File: src/rtl/avalon_mm_regfile_if.sv
// Avalon-MM bus bundle for the register file slave.
// master drives address/read/write/writedata/byteenable; slave returns stall and responses.
interface avalon_mm_regfile_if #(
  parameter int ADDR_W = 8,
  parameter int DATA_W = 32
);
  logic [ADDR_W-1:0]   address;
  logic                read;
  logic                write;
  logic [DATA_W-1:0]   writedata;
  logic [DATA_W/8-1:0] byteenable;
  logic                waitrequest;
  logic [DATA_W-1:0]   readdata;
  logic                readdatavalid;
  logic                writeresponsevalid;
  logic [1:0]          response;

  modport master (
    output address, read, write, writedata, byteenable,
    input  waitrequest, readdata, readdatavalid,
    input  writeresponsevalid, response
  );

  modport slave (
    input  address, read, write, writedata, byteenable,
    output waitrequest, readdata, readdatavalid,
    output writeresponsevalid, response
  );
endinterface

File: src/rtl/avalon_mm_regfile_slave.sv
// Avalon-MM RW register file with wait states, pipelined responses and RO counters.
// Ports: clk, reset (sync, active-high), bus (slave modport of avalon_mm_regfile_if).
module avalon_mm_regfile_slave #(
  parameter int DATA_W       = 32,
  parameter int ADDR_W       = 8,
  parameter int NUM_REGS     = 16,
  parameter int WAIT_CYCLES  = 2,
  parameter int READ_LATENCY = 2
) (
  input  logic clk,
  input  logic reset,
  avalon_mm_regfile_if.slave bus
);
  localparam int BE_W  = DATA_W / 8;
  localparam int IDX_W = (NUM_REGS > 1) ? $clog2(NUM_REGS) : 1;
  localparam int L     = READ_LATENCY;

  localparam logic [1:0] S_IDLE   = 2'd0;
  localparam logic [1:0] S_WAIT   = 2'd1;
  localparam logic [1:0] S_ACCEPT = 2'd2;

  localparam logic [1:0] OKAY   = 2'b00;
  localparam logic [1:0] SLVERR = 2'b10;

  localparam logic [ADDR_W-1:0] A_XFER = ADDR_W'(NUM_REGS);
  localparam logic [ADDR_W-1:0] A_ERR  = ADDR_W'(NUM_REGS + 1);
  localparam logic [3:0]        WC     = 4'(WAIT_CYCLES);

  logic [1:0]        state, state_nx;
  logic [3:0]        cnt;
  logic              wait_q;
  logic [DATA_W-1:0] regs [NUM_REGS];
  logic [DATA_W-1:0] xfer_count;
  logic [DATA_W-1:0] err_count;

  logic              cmd, acc, both, in_rng, err, do_wr;
  logic [IDX_W-1:0]  idx;
  logic [DATA_W-1:0] rd_val;

  logic              p_rv   [L];
  logic              p_wv   [L];
  logic [1:0]        p_resp [L];
  logic [DATA_W-1:0] p_data [L];

  assign cmd    = bus.read | bus.write;
  assign acc    = (state == S_ACCEPT) && cmd;
  assign both   = bus.read & bus.write;
  assign in_rng = bus.address < A_XFER;
  assign idx    = bus.address[IDX_W-1:0];
  assign do_wr  = acc & bus.write & ~bus.read & in_rng;

  always_comb begin
    state_nx = state;
    case (state)
      S_IDLE:
        if (cmd)
          state_nx = (WC == 4'd0) ? S_ACCEPT : S_WAIT;
      S_WAIT:
        if (!cmd)
          state_nx = S_IDLE;
        else if (cnt == 4'd1)
          state_nx = S_ACCEPT;
      S_ACCEPT:
        state_nx = S_IDLE;
      default:
        state_nx = S_IDLE;
    endcase
  end

  // Read value is taken from the pre-update state of regs/counters.
  always_comb begin
    rd_val = '0;
    err    = 1'b0;
    if (both)
      err = 1'b1;
    else if (bus.write)
      err = ~in_rng;
    else if (in_rng)
      rd_val = regs[idx];
    else if (bus.address == A_XFER)
      rd_val = xfer_count;
    else if (bus.address == A_ERR)
      rd_val = err_count;
    else
      err = 1'b1;
  end

  always_ff @(posedge clk) begin
    if (reset) begin
      state  <= S_IDLE;
      cnt    <= 4'd0;
      wait_q <= 1'b1;
    end else begin
      state  <= state_nx;
      wait_q <= (state_nx != S_ACCEPT);
      if (state == S_IDLE)
        cnt <= WC;
      else if (state == S_WAIT)
        cnt <= cnt - 4'd1;
    end
  end

  always_ff @(posedge clk) begin
    if (reset) begin
      for (int r = 0; r < NUM_REGS; r++)
        regs[r] <= '0;
      xfer_count <= '0;
      err_count  <= '0;
    end else if (acc) begin
      xfer_count <= xfer_count + DATA_W'(1);
      if (err && (err_count != '1))
        err_count <= err_count + DATA_W'(1);
      if (do_wr)
        for (int i = 0; i < BE_W; i++)
          if (bus.byteenable[i])
            regs[idx][8*i +: 8] <= bus.writedata[8*i +: 8];
    end
  end

  // Data only advances behind a read strobe so readdata holds between reads.
  always_ff @(posedge clk) begin
    if (reset) begin
      for (int s = 0; s < L; s++) begin
        p_rv[s]   <= 1'b0;
        p_wv[s]   <= 1'b0;
        p_resp[s] <= OKAY;
        p_data[s] <= '0;
      end
    end else begin
      p_rv[0]   <= acc & bus.read;
      p_wv[0]   <= acc & bus.write;
      p_resp[0] <= (acc && err) ? SLVERR : OKAY;
      if (acc & bus.read)
        p_data[0] <= rd_val;
      for (int s = 1; s < L; s++) begin
        p_rv[s]   <= p_rv[s-1];
        p_wv[s]   <= p_wv[s-1];
        p_resp[s] <= p_resp[s-1];
        if (p_rv[s-1])
          p_data[s] <= p_data[s-1];
      end
    end
  end

  assign bus.waitrequest        = wait_q;
  assign bus.readdatavalid      = p_rv[L-1];
  assign bus.writeresponsevalid = p_wv[L-1];
  assign bus.response           = p_resp[L-1];
  assign bus.readdata           = p_data[L-1];
endmodule

File: src/flat_wrapper.sv
// flat-port wrapper written by rule: the top's interface ports become plain ports
module avalon_mm_regfile_slave_flat 
#(
  parameter int DATA_W       = 32,
  parameter int ADDR_W       = 8,
  parameter int NUM_REGS     = 16,
  parameter int WAIT_CYCLES  = 2,
  parameter int READ_LATENCY = 2
)
  (clk, reset, bus_address, bus_read, bus_write, bus_writedata, bus_byteenable, bus_waitrequest, bus_readdata, bus_readdatavalid, bus_writeresponsevalid, bus_response);
  avalon_mm_regfile_if #(.ADDR_W(ADDR_W), .DATA_W(DATA_W)) bus_i ();
  input  logic clk;
  input  logic reset;
  input wire logic [$bits(bus_i.address)-1:0] bus_address;
  input wire logic [$bits(bus_i.read)-1:0] bus_read;
  input wire logic [$bits(bus_i.write)-1:0] bus_write;
  input wire logic [$bits(bus_i.writedata)-1:0] bus_writedata;
  input wire logic [$bits(bus_i.byteenable)-1:0] bus_byteenable;
  output wire logic [$bits(bus_i.waitrequest)-1:0] bus_waitrequest;
  output wire logic [$bits(bus_i.readdata)-1:0] bus_readdata;
  output wire logic [$bits(bus_i.readdatavalid)-1:0] bus_readdatavalid;
  output wire logic [$bits(bus_i.writeresponsevalid)-1:0] bus_writeresponsevalid;
  output wire logic [$bits(bus_i.response)-1:0] bus_response;
  assign bus_i.address = bus_address;
  assign bus_i.read = bus_read;
  assign bus_i.write = bus_write;
  assign bus_i.writedata = bus_writedata;
  assign bus_i.byteenable = bus_byteenable;
  assign bus_waitrequest = bus_i.waitrequest;
  assign bus_readdata = bus_i.readdata;
  assign bus_readdatavalid = bus_i.readdatavalid;
  assign bus_writeresponsevalid = bus_i.writeresponsevalid;
  assign bus_response = bus_i.response;
  avalon_mm_regfile_slave #(.DATA_W(DATA_W), .ADDR_W(ADDR_W), .NUM_REGS(NUM_REGS), .WAIT_CYCLES(WAIT_CYCLES), .READ_LATENCY(READ_LATENCY)) u_core (.clk(clk), .reset(reset), .bus(bus_i));
endmodule
File: config.mk
export PLATFORM = ihp-sg13g2
export DESIGN_NAME = avalon_mm_regfile_slave_flat
export DESIGN_NICKNAME = d
export VERILOG_FILES = /design/src/rtl/avalon_mm_regfile_if.sv /design/src/rtl/avalon_mm_regfile_slave.sv /design/src/flat_wrapper.sv
export SDC_FILE = /design/constraint.sdc
export NUM_CORES = 1
export LEC_CHECK = 0
export BUFFER_PORTS_ARGS = -buffer_cell sg13g2_buf_1
export CORE_ASPECT_RATIO = 0.7
export CORE_MARGIN = 20
export CORE_UTILIZATION = 65
export CTS_CLUSTER_DIAMETER = 200
export DETAILED_ROUTE_END_ITERATION = 8
export PLACE_DENSITY = 0.84
export RECOVER_POWER = 100
export SLEW_MARGIN = 20
export SYNTH_ARGS = -nofsm -noshare
export SYNTH_HDL_FRONTEND = slang
export SYNTH_SLANG_ARGS = --single-unit
File: constraint.sdc
create_clock -name clk -period 3.75 [get_ports clk]
set_input_delay 0.1875 -clock clk [delete_from_list [all_inputs] [get_ports clk]]
set_output_delay 0.1875 -clock clk [all_outputs]
set_load 0.05 [all_outputs]
; ---- Word-level counts from Yosys, hierarchy flattened
; Memory sizes are Yosys's and may differ from the RTL's.
; Cells that the tools add are included.
[op_classes]
n_addsub = 3
n_lt_le_gt_ge = 1
n_eq_ne = 7
mux = 57
bitwise_logic = 16
n_reduce_logical = 8
[op_table]
columns = operator, n
row1 = two-way mux 32 bit, 8
row2 = adder 32 x 1 -> 32 bit (second input constant), 2
row3 = two-way mux 1 bit, 38
row4 = != test 32 bit (second input constant), 1
row5 = OR reduction 32 bit, 1
row6 = == test 8 x 5 -> 1 bit (second input constant), 2
row7 = two-way mux 2 bit, 8
row8 = OR 1 bit, 9
row9 = < comparator 8 x 5 -> 1 bit (second input constant), 1
row10 = two-way mux 4 bit, 2
row11 = bitwise AND 1 bit, 5
row12 = == test 4 x 1 -> 1 bit (second input constant), 1
row13 = case mux 2 bit (2 select lines), 1
row14 = subtractor 4 x 1 -> 4 bit (second input constant), 1
row15 = logical AND 1 bit, 3
row16 = == test 2 x 1 -> 1 bit (second input constant), 1
row17 = == test 2 bit (second input constant), 1
row18 = zero test 2 bit, 1
row19 = != test 2 bit (second input constant), 1
row20 = NOT 1 bit, 2
row21 = AND reduction 2 bit, 1
row22 = nonzero test 2 bit, 1
row23 = OR reduction 2 bit, 1
[word_totals]
register_bits = 71
ramBits = 584
inputBits = 48
output_inout_bits = 37
elab_cells = 103
n_memories = 5
[mem_list]
columns = name, words, width, read_ports, rd_ports_with_merged_regs, wr, line_no
row1 = u_core.regs, 16, 32, 1, 0, 16, avalon_mm_regfile_slave.sv:32  ; logic [DATA_W-1:0] regs [NUM_REGS];
row2 = u_core.p_data, 2, 32, 2, 0, 2, avalon_mm_regfile_slave.sv:43  ; logic [DATA_W-1:0] p_data [L];
row3 = u_core.p_resp, 2, 2, 2, 0, 2, avalon_mm_regfile_slave.sv:42  ; logic [1:0] p_resp [L];
row4 = u_core.p_rv, 2, 1, 2, 0, 2, avalon_mm_regfile_slave.sv:40  ; logic p_rv [L];
row5 = u_core.p_wv, 2, 1, 2, 0, 2, avalon_mm_regfile_slave.sv:41  ; logic p_wv [L];

; ---- Depth between registers and ports, before layout
; Gate-level depths: netlist of the first run.
[logic_depth]
word_depth = 11
ltp_mapped = 11
mapped_depth_nobuf = 5

; ---- Least setup slack after synthesis of the first run
; Ideal clock, no wire load.
[synth_path]
path_kind = register -> register
start = register u_core.err_count[9]
end = register u_core.err_count[21]
setup_time_ns = 0.122
arrival_ns = 1.267
required_ns = 3.628
setup_slack_ns = 2.361
stages_incl_launch_ff = 10
path_buffers = 4
synth_period_minus_slack_ns = 1.389
cell_sequence = dfrbpq_1 > buf_8 > and4_1 > buf_2 > nand4_1 > buf_4 > or4_1 > buf_4 > nor4_2 > mux2_1
[synth_via]
elab_chain_cells = 3
word_cells_on_any_way = 4
classes_between = 1 x add/sub / 1 x eq/ne / 2 x reduce/logical
[synth_rtl]
columns = element, line_no
row1 = "start, declared", avalon_mm_regfile_slave.sv:34  ; logic [DATA_W-1:0] err_count;
row2 = "start signal, assigned", avalon_mm_regfile_slave.sv:112  ; err_count <= err_count + DATA_W'(1);
row3 = "parallel branches: the longest is 3 deep, another holds adder 32 x 1 -> 32 bit", -
; Several ways; the timed one is not identified.
; A chain may end at the register's enable or synchronous reset.

==> results of run 1 <==
[registers in the layout, indices dropped and copies added (netlist names), 4 cells and up]
| register | cells |
|---|---|
| u_core.regs | 512 |
| u_core.p_data | 64 |
| u_core.err_count | 32 |
| u_core.cnt | 4 |
| u_core.xfer_count | 32 |
[cells by family after synthesis]
| kind of cell | Yosys count | share of synthesized area, % |
|---|---|---|
| AO/OA/AOI/OAI | 735 | 10.8 |
| XOR/XNOR | 26 | 0.593 |
| buffers and inverters | 508 | 10.1 |
| flip-flops | 653 | 50.2 |
| multiplexers | 172 | 8.91 |
| other | 2 | 0.0228 |
| AND/OR/NAND/NOR | 1434 | 19.4 |
[synth_stat cells (17+ instances only)]
cell type,number
xor2_1,20
dfrbpq_1,653
mux4_1,128
and2_1,17
nand3_1,21
buf_1,218
nor4_2,73
buf_8,138
buf_2,74
a22oi_1,98
nor2b_1,19
mux2_1,44
nand2_1,1053
a21oi_1,88
nor2_1,46
nand2b_1,67
inv_1,29
nand4_1,32
o21ai_1,542
buf_4,46
nand2_2,32
[routing by layer]
metal / track usage (%) / part of all wire [%]
Metal5: 0.0244 / 0.16
Metal4: 0.535 / 5.5
Metal3: 22.5 / 47
Metal2: 30.6 / 47
[worst reg2reg max path, stage delays in order, from the launching register on]
cell      delay, ns
dfrbpq_1       0.21
nor2b_1        0.22
nand3_1        0.40
buf_1          0.24
buf_1          0.17
nor4_1         0.49
buf_1          0.25
buf_1          0.21
nand2_1        0.12
o21ai_1        0.07
[final cells by class]
type / count / area (um^2)
inverter: 30 / 163
timing repair buffer: 509 / 3740
sequential: 653 / 32000
multi-input combinational: 2367 / 24400
tie: 654 / 4750
clock buffer: 114 / 5150
fill: 4059 / 25900
antenna: 2 / 10.9
[report_power, final]
part	internal (uW)	total [uW]	switching, uW
registers	9440	9440	3.24
clock network	4390	6560	2170
logic	200	526	325
total	14000	16500	2500
[path summary, 6_finish.rpt]
check	from	end	slack [ns]
setup / recovery	u_core.state[0]$_SDFF_PP0_	u_core.regs[6][28]$_SDFFCE_PN0P_	1.22
hold / removal	bus_writedata[14]	u_core.regs[0][14]$_SDFFCE_PN0P_	0.06
setup reg to reg	u_core.state[0]$_SDFF_PP0_	u_core.regs[6][28]$_SDFFCE_PN0P_	1.22
hold reg to reg	u_core.p_resp[0][1]$_SDFF_PP0_	u_core.p_resp[0][3]$_SDFF_PP0_	0.26
[metrics by stage]
stage               hold slack, ns  instances  power [uW]  setup slack [ns]
floorplan                    0.246       4182        9920              2.36
global placement             0.247       4208       10000              1.44
detailed placement           0.252       4208       10000              1.35
CTS                       0.000979       4327       16500              1.40
global route               0.00842       4327       16800              1.08
finish                      0.0581       4329       16500              1.22
[what timing repair did]
item                                   CTS  global route
endpoints found under the hold margin    9             0
gates resized for setup                  0             0
setup endpoints to repair                0             0
setup buffers                            0             0
hold buffers                             5             0
==> reports/results.ini, run 1 <==
[status]
status=complete, but fails checks
violations=fanout limit

[power]
power_density_nw_per_um2=236
p_leak_uw=2.04
ir_drop_mv=9.19

[route]
metal2Wirelength_um=61100
drt-total-wl_um=130000
num_vias=27200
drtIter0Drc=1730
viasPerCell=6.28
dr_wl_metal4_um=7100
metal3_length_um=61200
wire_per_inst_um=29.9
drc=0
ant_nets=0
drtPass1Iterations=5

[critical_path]
crit_buf_inv=4
path_class=reg -> reg
required_ns=3.95
max_stage_delay_ns=0.49
critPathMostFrequentCell=buf_1
crit_arrival_ns=2.73
crit_path_max_fanout=8
reg2reg_depth=9
cp.depth=9
crit_chain=nor2b_1, nand3_1, buf_1, buf_1, nor4_1, buf_1, buf_1, nand2_1, o21ai_1
cp_slowest_cell=nor4_1
end_kind=register
critPathLaunchType=register
critPathTopFamily=simple AND/OR/NAND/NOR gates

[global_route]
grt_first_pass_wirelength_um=196000
overflow=0
grt_max_degree=17
grt_antenna_before_repair=2
grt_pass1_vias=26800
track_usage_pct=13.2

[place]
routabilityCongestion=0.486
dpl-instance-area_um2=65800
dp_hpwl_um=96800
port_buffers=83

[floorplan]
ios=85
dieHeight_um=302
tapCellCount=0
die_x_um=414
row_count=68
core_um2=96100
dieArea_um2=125000
start_util_pct=66.3

[clock_network]
clock_sinks=653
insertion_delay_ns=0.34
h-tree-depth=4
cts_made_buffers=99
cts_buffer_depth=3
clk_pin_slew_ns=0.02
clock-root-buffer=buf_16
cts_tree=built

[sta]
grt_setup_unrepaired=false
fanout_violations=1
period_needed_ns=2.53
setup_tns_ns=0
setup_violations=0
timing.final.max_slew_violations=0
skew_ns=0.0113
slew_headroom_pct=68.3
timing.fmax_mhz=395
fin_crit_sh_pct=67.5
max_slew.worst_pin.slew_ns=0.794
hold_viol=0

[yosys]
synth_area_leaders=dfrbpq_1 (50%), nand2_1 (12%), o21ai_1 (7.7%)
synth_top_area_share_pct=50.2
syn_area_um2=63700
synth_flop_cell=dfrbpq_1
syn_inst=3530
ys_ff_latch=653
synth_seq_area_share_pct=50.2
syn_avg_cell_area_um2=18.0
yosysWarningCount=1
post_synth_num_cell_types=40
synth_top_cell_by_area=dfrbpq_1

[hold_path]
whs_path_depth=3
hp-class=in -> reg

[cells_and_area]
num-nets-final=4362
final_common_cell=nand2_1
post-route-util_pct=73.0
design_area_um2=70200
layout_common_cells=nand2_1 (1066), dfrbpq_1 (653), tiehi (653), o21ai_1 (542), buf_1 (504)
drive_gt1_share_pct=3.42
syn_to_final_growth_pct=10.2

[job]
cap_viol_max_count=0

No activity file was read; power rests on OpenSTA's default activity.
==> run 2, diff against run 1 <==
Settings changed: CORE_UTILIZATION 65 to 62, PLACE_DENSITY 0.84 to 0.8.
Clock period 3.75 ns to 2.5 ns, I/O delays scaled along.
==> run 2 against run 1 <==
Effect of this change:
- design area is 1.4% higher
- register-to-register slack got worse by 1.0 ns
- clock power grew 50%
- critical path type unchanged
- die area rose by 4.3%
- clock skew decreased by 0.0042 ns
- utilization down 2.7 points
- count of clock-buffer cells in the layout did not move
- combinational power is 55% higher
- via count shrank 2.6%
- setup slack worse by 1.0 ns
- the flow still finishes with violations (fanout limit)
- total power up 50%
==> reports/results.ini, run 2 (same netlist as run 1, synthesis figures left out) <==
[clock_network]
clk_pin_slew_ns=0.03
cts_setup_buffers=0
cts_buffer_depth=3
cts_made_buffers=99
cts_tree=built
cts_resized=0
h-tree-depth=4
insertion_delay_ns=0.34
clock-root-buffer=buf_16
clock_sinks=653

[global_route]
grt_pass1_vias=27000
overflow=0
grt_max_degree=17
grt_antenna_before_repair=0
grt_first_pass_wirelength_um=189000
track_usage_pct=12.2

[status]
violations=fanout limit
status=complete, but fails checks

[critical_path]
required_ns=2.70
crit_arrival_ns=2.48
critPathLaunchType=register
crit_path_max_fanout=8
end_kind=register
path_class=reg -> reg

[sta]
period_needed_ns=2.29
timing.fmax_mhz=438
slew_headroom_pct=68.9
timing.final.max_slew_violations=0
fanout_violations=1
whs_ns=0.0548
grt_setup_unrepaired=false
hold_viol=0
max_slew.worst_pin.slew_ns=0.780
skew_ns=0.00710
fin_crit_sh_pct=91.4
setup_tns_ns=0
setup_violations=0

[cells_and_area]
drive_gt1_share_pct=4.41
syn_to_final_growth_pct=11.7
n_antenna_cell=0
largest_registers=u_core.regs (512), u_core.p_data (64)
final_common_cell=nand2_1
fill_cells=4411
largest_register=u_core.regs
largest_register_ffs=512
num-nets-final=4416
layout_common_cells=nand2_1 (1064), dfrbpq_1 (653), tiehi (653), o21ai_1 (542), buf_1 (527)

[floorplan]
tapCellCount=0
dieArea_um2=130000
ios=85
dieHeight_um=308
core_um2=101000
row_count=70
start_util_pct=62.9
die_x_um=423

[power]
p_leak_uw=2.31
ir_drop_mv=6.62
power_density_nw_per_um2=349

[route]
drtPass1Iterations=5
drc=0
ant_nets=0
num_vias=26500
drt-total-wl_um=124000
drtIter0Drc=1541
metal3_length_um=58600
wire_per_inst_um=28.3
viasPerCell=6.04
metal2Wirelength_um=58800
dr_wl_metal4_um=5610

[hold_path]
hp-class=in -> reg

[place]
routabilityCongestion=0.489
dp_hpwl_um=92900
port_buffers=83

[job]
cap_viol_max_count=0

run 2: changes by cell type in the layout (fill, tap and decap cells not counted), moves of 6 or more:
cell           delta
buf_2             +6
nor4_1           -31
dlygate4sd3_1    +23
nor4_2           +31
buf_1            +23
run 2: layer usage:
layer	track usage, %	part of all wire, %	vias to the layer above
Metal1	-	-	13600
Metal2	27.5	47	12100
Metal3	21.0	47	781
Metal4	0.486	4.5	27
Metal5	0.281	0.74	-
run 2: final cells by class:
| type | instances | area, um^2 | share of cell area [%] |
|---|---|---|---|
| flip-flops and latches | 653 | 32000 | 45.0 |
| multi-input cells | 2367 | 24700 | 34.8 |
| clock buffers | 114 | 5150 | 7.24 |
| tie cells | 654 | 4750 | 6.67 |
| repair buffers | 563 | 4370 | 6.14 |
| inverters | 30 | 165 | 0.232 |
run 2: path summary, 6_finish.rpt:
kind	startpoint	endpoint	slack (ns)	cells after the start
worst max-delay path	u_core.state[0]$_SDFF_PP0_	u_core.regs[11][8]$_SDFFCE_PN0P_	0.21	8
worst min-delay path	bus_writedata[5]	u_core.regs[3][5]$_SDFFCE_PN0P_	0.05	3
worst max register to register	u_core.state[0]$_SDFF_PP0_	u_core.regs[11][8]$_SDFFCE_PN0P_	0.21	8
worst min register to register	u_core.p_wv[0][0]$_SDFF_PP0_	u_core.p_wv[0][1]$_SDFF_PP0_	0.26	1
run 2: repair_timing:
item                                   4_1_cts  5_1_grt
hold buffers                                27        1
endpoints found under the hold margin       74        1
setup endpoints to repair                    0        0
run 2: critical path, stage by stage (launching register included):
cell and delay [ns]:
dfrbpq_1 0.23, nor2b_2 0.15, nand3_1 0.52, buf_1 0.22, buf_1 0.19, nor4_1 0.41
buf_1 0.27, nand2_1 0.09, o21ai_1 0.06
run 2: power by group:
part	total, uW	internal (uW)	switching, uW
sequential	14200	14200	5.03
combinational	816	322	494
clock	9820	6580	3240
run 2: through the flow:
step,cells,utilization [%],setup slack [ns],total power (uW),area (um^2)
3_5_place_dp,4239,65.3,0.330,15000,66100
5_1_grt,4381,70.3,0.101,25300,71200
4_1_cts,4380,70.9,0.302,24800,71700
6_report,4381,70.3,0.214,24800,71200
3_3_place_gp,4239,65.3,0.406,15000,66100
2_1_floorplan,4182,-,1.11,14900,68400
==> run 3, diff against run 2 <==
Settings changed: PLACE_DENSITY 0.8 to 0.9, SKIP_LAST_GASP from default to 1.
==> run 3 against run 2 <==
Effect of this change:
- the run still ends with fanout limit unresolved
- critical path depth is the same
- sequential power is essentially flat
- register-to-register slack better by 0.03 ns
- hold slack worse by 0.0029 ns
- critical endpoint is now u_core.regs[2][19]$_SDFFCE_PN0P_
- largest power group unchanged
==> reports/results.ini, run 3 (same netlist as run 1, synthesis figures left out) <==
[status]
status=complete, but fails checks
violations=fanout limit

[route]
drc=0
metal2Wirelength_um=66900
drtIter0Drc=2922
drtPass1Iterations=6
dr_wl_metal4_um=14700
viasPerCell=6.72
metal3_length_um=61500
drt-total-wl_um=144000
wire_per_inst_um=32.9
num_vias=29400
ant_nets=0

[power]
power_frac_comb_pct=3.4
p_int_uw=21100
ir_drop_mv=10.7
sw_frac_of_total_pct=15.5
p_switching_uw=3860
p_seq_share_pct=56.8
p_leak_uw=2.37
p_clk_share_pct=39.8
power_uw=24900
power_density_nw_per_um2=351

[sta]
setup_violations=0
setup_tns_ns=0
skew_ns=0.00988
slew_headroom_pct=65.2
max_slew.worst_pin.slew_ns=0.874
hold_viol=0
period_needed_ns=2.25
timing.fmax_mhz=444
timing.final.max_slew_violations=0
fin_crit_sh_pct=90.1
grt_setup_unrepaired=false
fanout_violations=1

[cells_and_area]
num-nets-final=4409
drive_gt1_share_pct=4.48
n_antenna_cell=0
design_area_um2=71000
largest_register_ffs=512
multi_input_area_um2=24700
fill_cells=4137
post-route-util_pct=70.2
regArea_um2=32000
layout_common_cells=nand2_1 (1062), dfrbpq_1 (653), tiehi (653), o21ai_1 (542), buf_1 (514)
largest_registers=u_core.regs (512), u_core.p_data (64)
final_common_cell=nand2_1
largest_register=u_core.regs
syn_to_final_growth_pct=11.5

[global_route]
grt_pass1_vias=28200
grt_antenna_before_repair=0
grt_first_pass_wirelength_um=215000
grt_util_metal2_pct=33.9
overflow=0
track_usage_pct=14.0
metal4_usage_pct=1.51
grt_max_degree=17
grt_most_used_layer=Metal2
gr-usage-metal3_pct=21.6

[place]
dp_hpwl_um=98400
routabilityCongestion=0.479
dpl-instance-area_um2=66200
port_buffers=83

[critical_path]
crit_arrival_ns=2.46
crit_path_max_fanout=8
rr_endpoint=u_core.regs[2][19]$_SDFFCE_PN0P_
critPathLaunchType=register
required_ns=2.71
path_class=reg -> reg
rr_startpoint=u_core.state[1]$_SDFF_PP0_
r2r_setup_slack_ns=0.25
reg2reg_depth=8
end_kind=register

[floorplan]
start_util_pct=62.9
row_count=70
dieArea_um2=130000
die_x_um=423
core_um2=101000
ios=85
tapCellCount=0
dieHeight_um=308

[clock_network]
clk_pin_slew_ns=0.02
cts_buffer_depth=3
cts_tree=built
cts_resized=0
clock_sinks=653
h-tree-depth=4
insertion_delay_ns=0.34
clock-root-buffer=buf_16
cts_made_buffers=99

[hold_path]
worstHoldStart=bus_writedata[21]
whs_endpoint=u_core.regs[15][21]$_SDFFCE_PN0P_
hp-class=in -> reg
whs_path_depth=3

[job]
cap_viol_max_count=0

==> run 3: cell count changes in the layout (fill, tap and decap cells not counted) <==
cell,change
nand2_1,-2
nand2_2,+2
nor2b_1,+1
nor4_2,-5
nor4_1,+5
a21oi_1,+1
buf_2,+8
nor2b_2,-1
a21oi_2,-1
buf_1,-13
dlygate4sd3_1,-2
==> run 3: layout make-up <==
type	count	area share, %
clock buffers	114	7.25
inverters	30	0.232
multi-input cells	2367	34.7
flip-flops and latches	653	45.0
tie cells	654	6.68
repair buffers	556	6.07
==> run 3: timing repair <==
action / 4_1_cts / 5_1_grt
hold buffers: 26 / 0
setup buffers: 0 / 0
endpoints found under the hold margin: 60 / 0
==> run 3: how the worst max path moves through the flow <==
stage,start,to,cells after the start
final,u_core.state[1]$_SDFF_PP0_,u_core.regs[2][19]$_SDFFCE_PN0P_,8
after global routing,u_core.state[1]$_SDFF_PP0_,u_core.regs[8][16]$_SDFFCE_PN0P_,9
after CTS,u_core.state[0]$_SDFF_PP0_,u_core.p_data[0][24]$_SDFFCE_PP0P_,7
after detailed placement,u_core.state[0]$_SDFF_PP0_,u_core.p_data[0][24]$_SDFFCE_PP0P_,7
after global placement,u_core.state[0]$_SDFF_PP0_,u_core.p_data[0][24]$_SDFFCE_PP0P_,7
after floorplan,u_core.err_count[9]$_SDFFE_PP0P_,u_core.err_count[21]$_SDFFE_PP0P_,9
==> run 3: per-stage QoR <==
stage / setup WS [ns] / hold slack, ns / std cells
2_1_floorplan: 1.11 / 0.246 / 4182
3_3_place_gp: 0.439 / 0.253 / 4234
3_5_place_dp: 0.433 / 0.251 / 4234
4_1_cts: 0.425 / 0.0144 / 4374
5_1_grt: 0.164 / 0.00370 / 4374
6_report: 0.247 / 0.0519 / 4374
==> run 3: critical path, stage by stage (launching register included) <==
cell      delay (ns)
dfrbpq_1        0.20
nor2b_1         0.24
nand3_1         0.18
buf_4           0.17
buf_1           0.20
nor4_1          0.63
buf_1           0.32
nand2_1         0.11
o21ai_1         0.05
==> run 3: metal layers <==
metal	part of all wire, %	up-vias
Metal1	-	13600
Metal2	46	13700
Metal3	43	2012
Metal4	10	87
Metal5	0.58	-
==> run 3: power by group through the flow <==
stage	Combinational [uW]	Sequential [uW]	Clock [uW]
after floorplan	604	14300	0
after global placement	753	14300	0
after detailed placement	764	14300	0
after CTS	803	14200	9850
after global routing	899	14200	10200
final	849	14200	9910
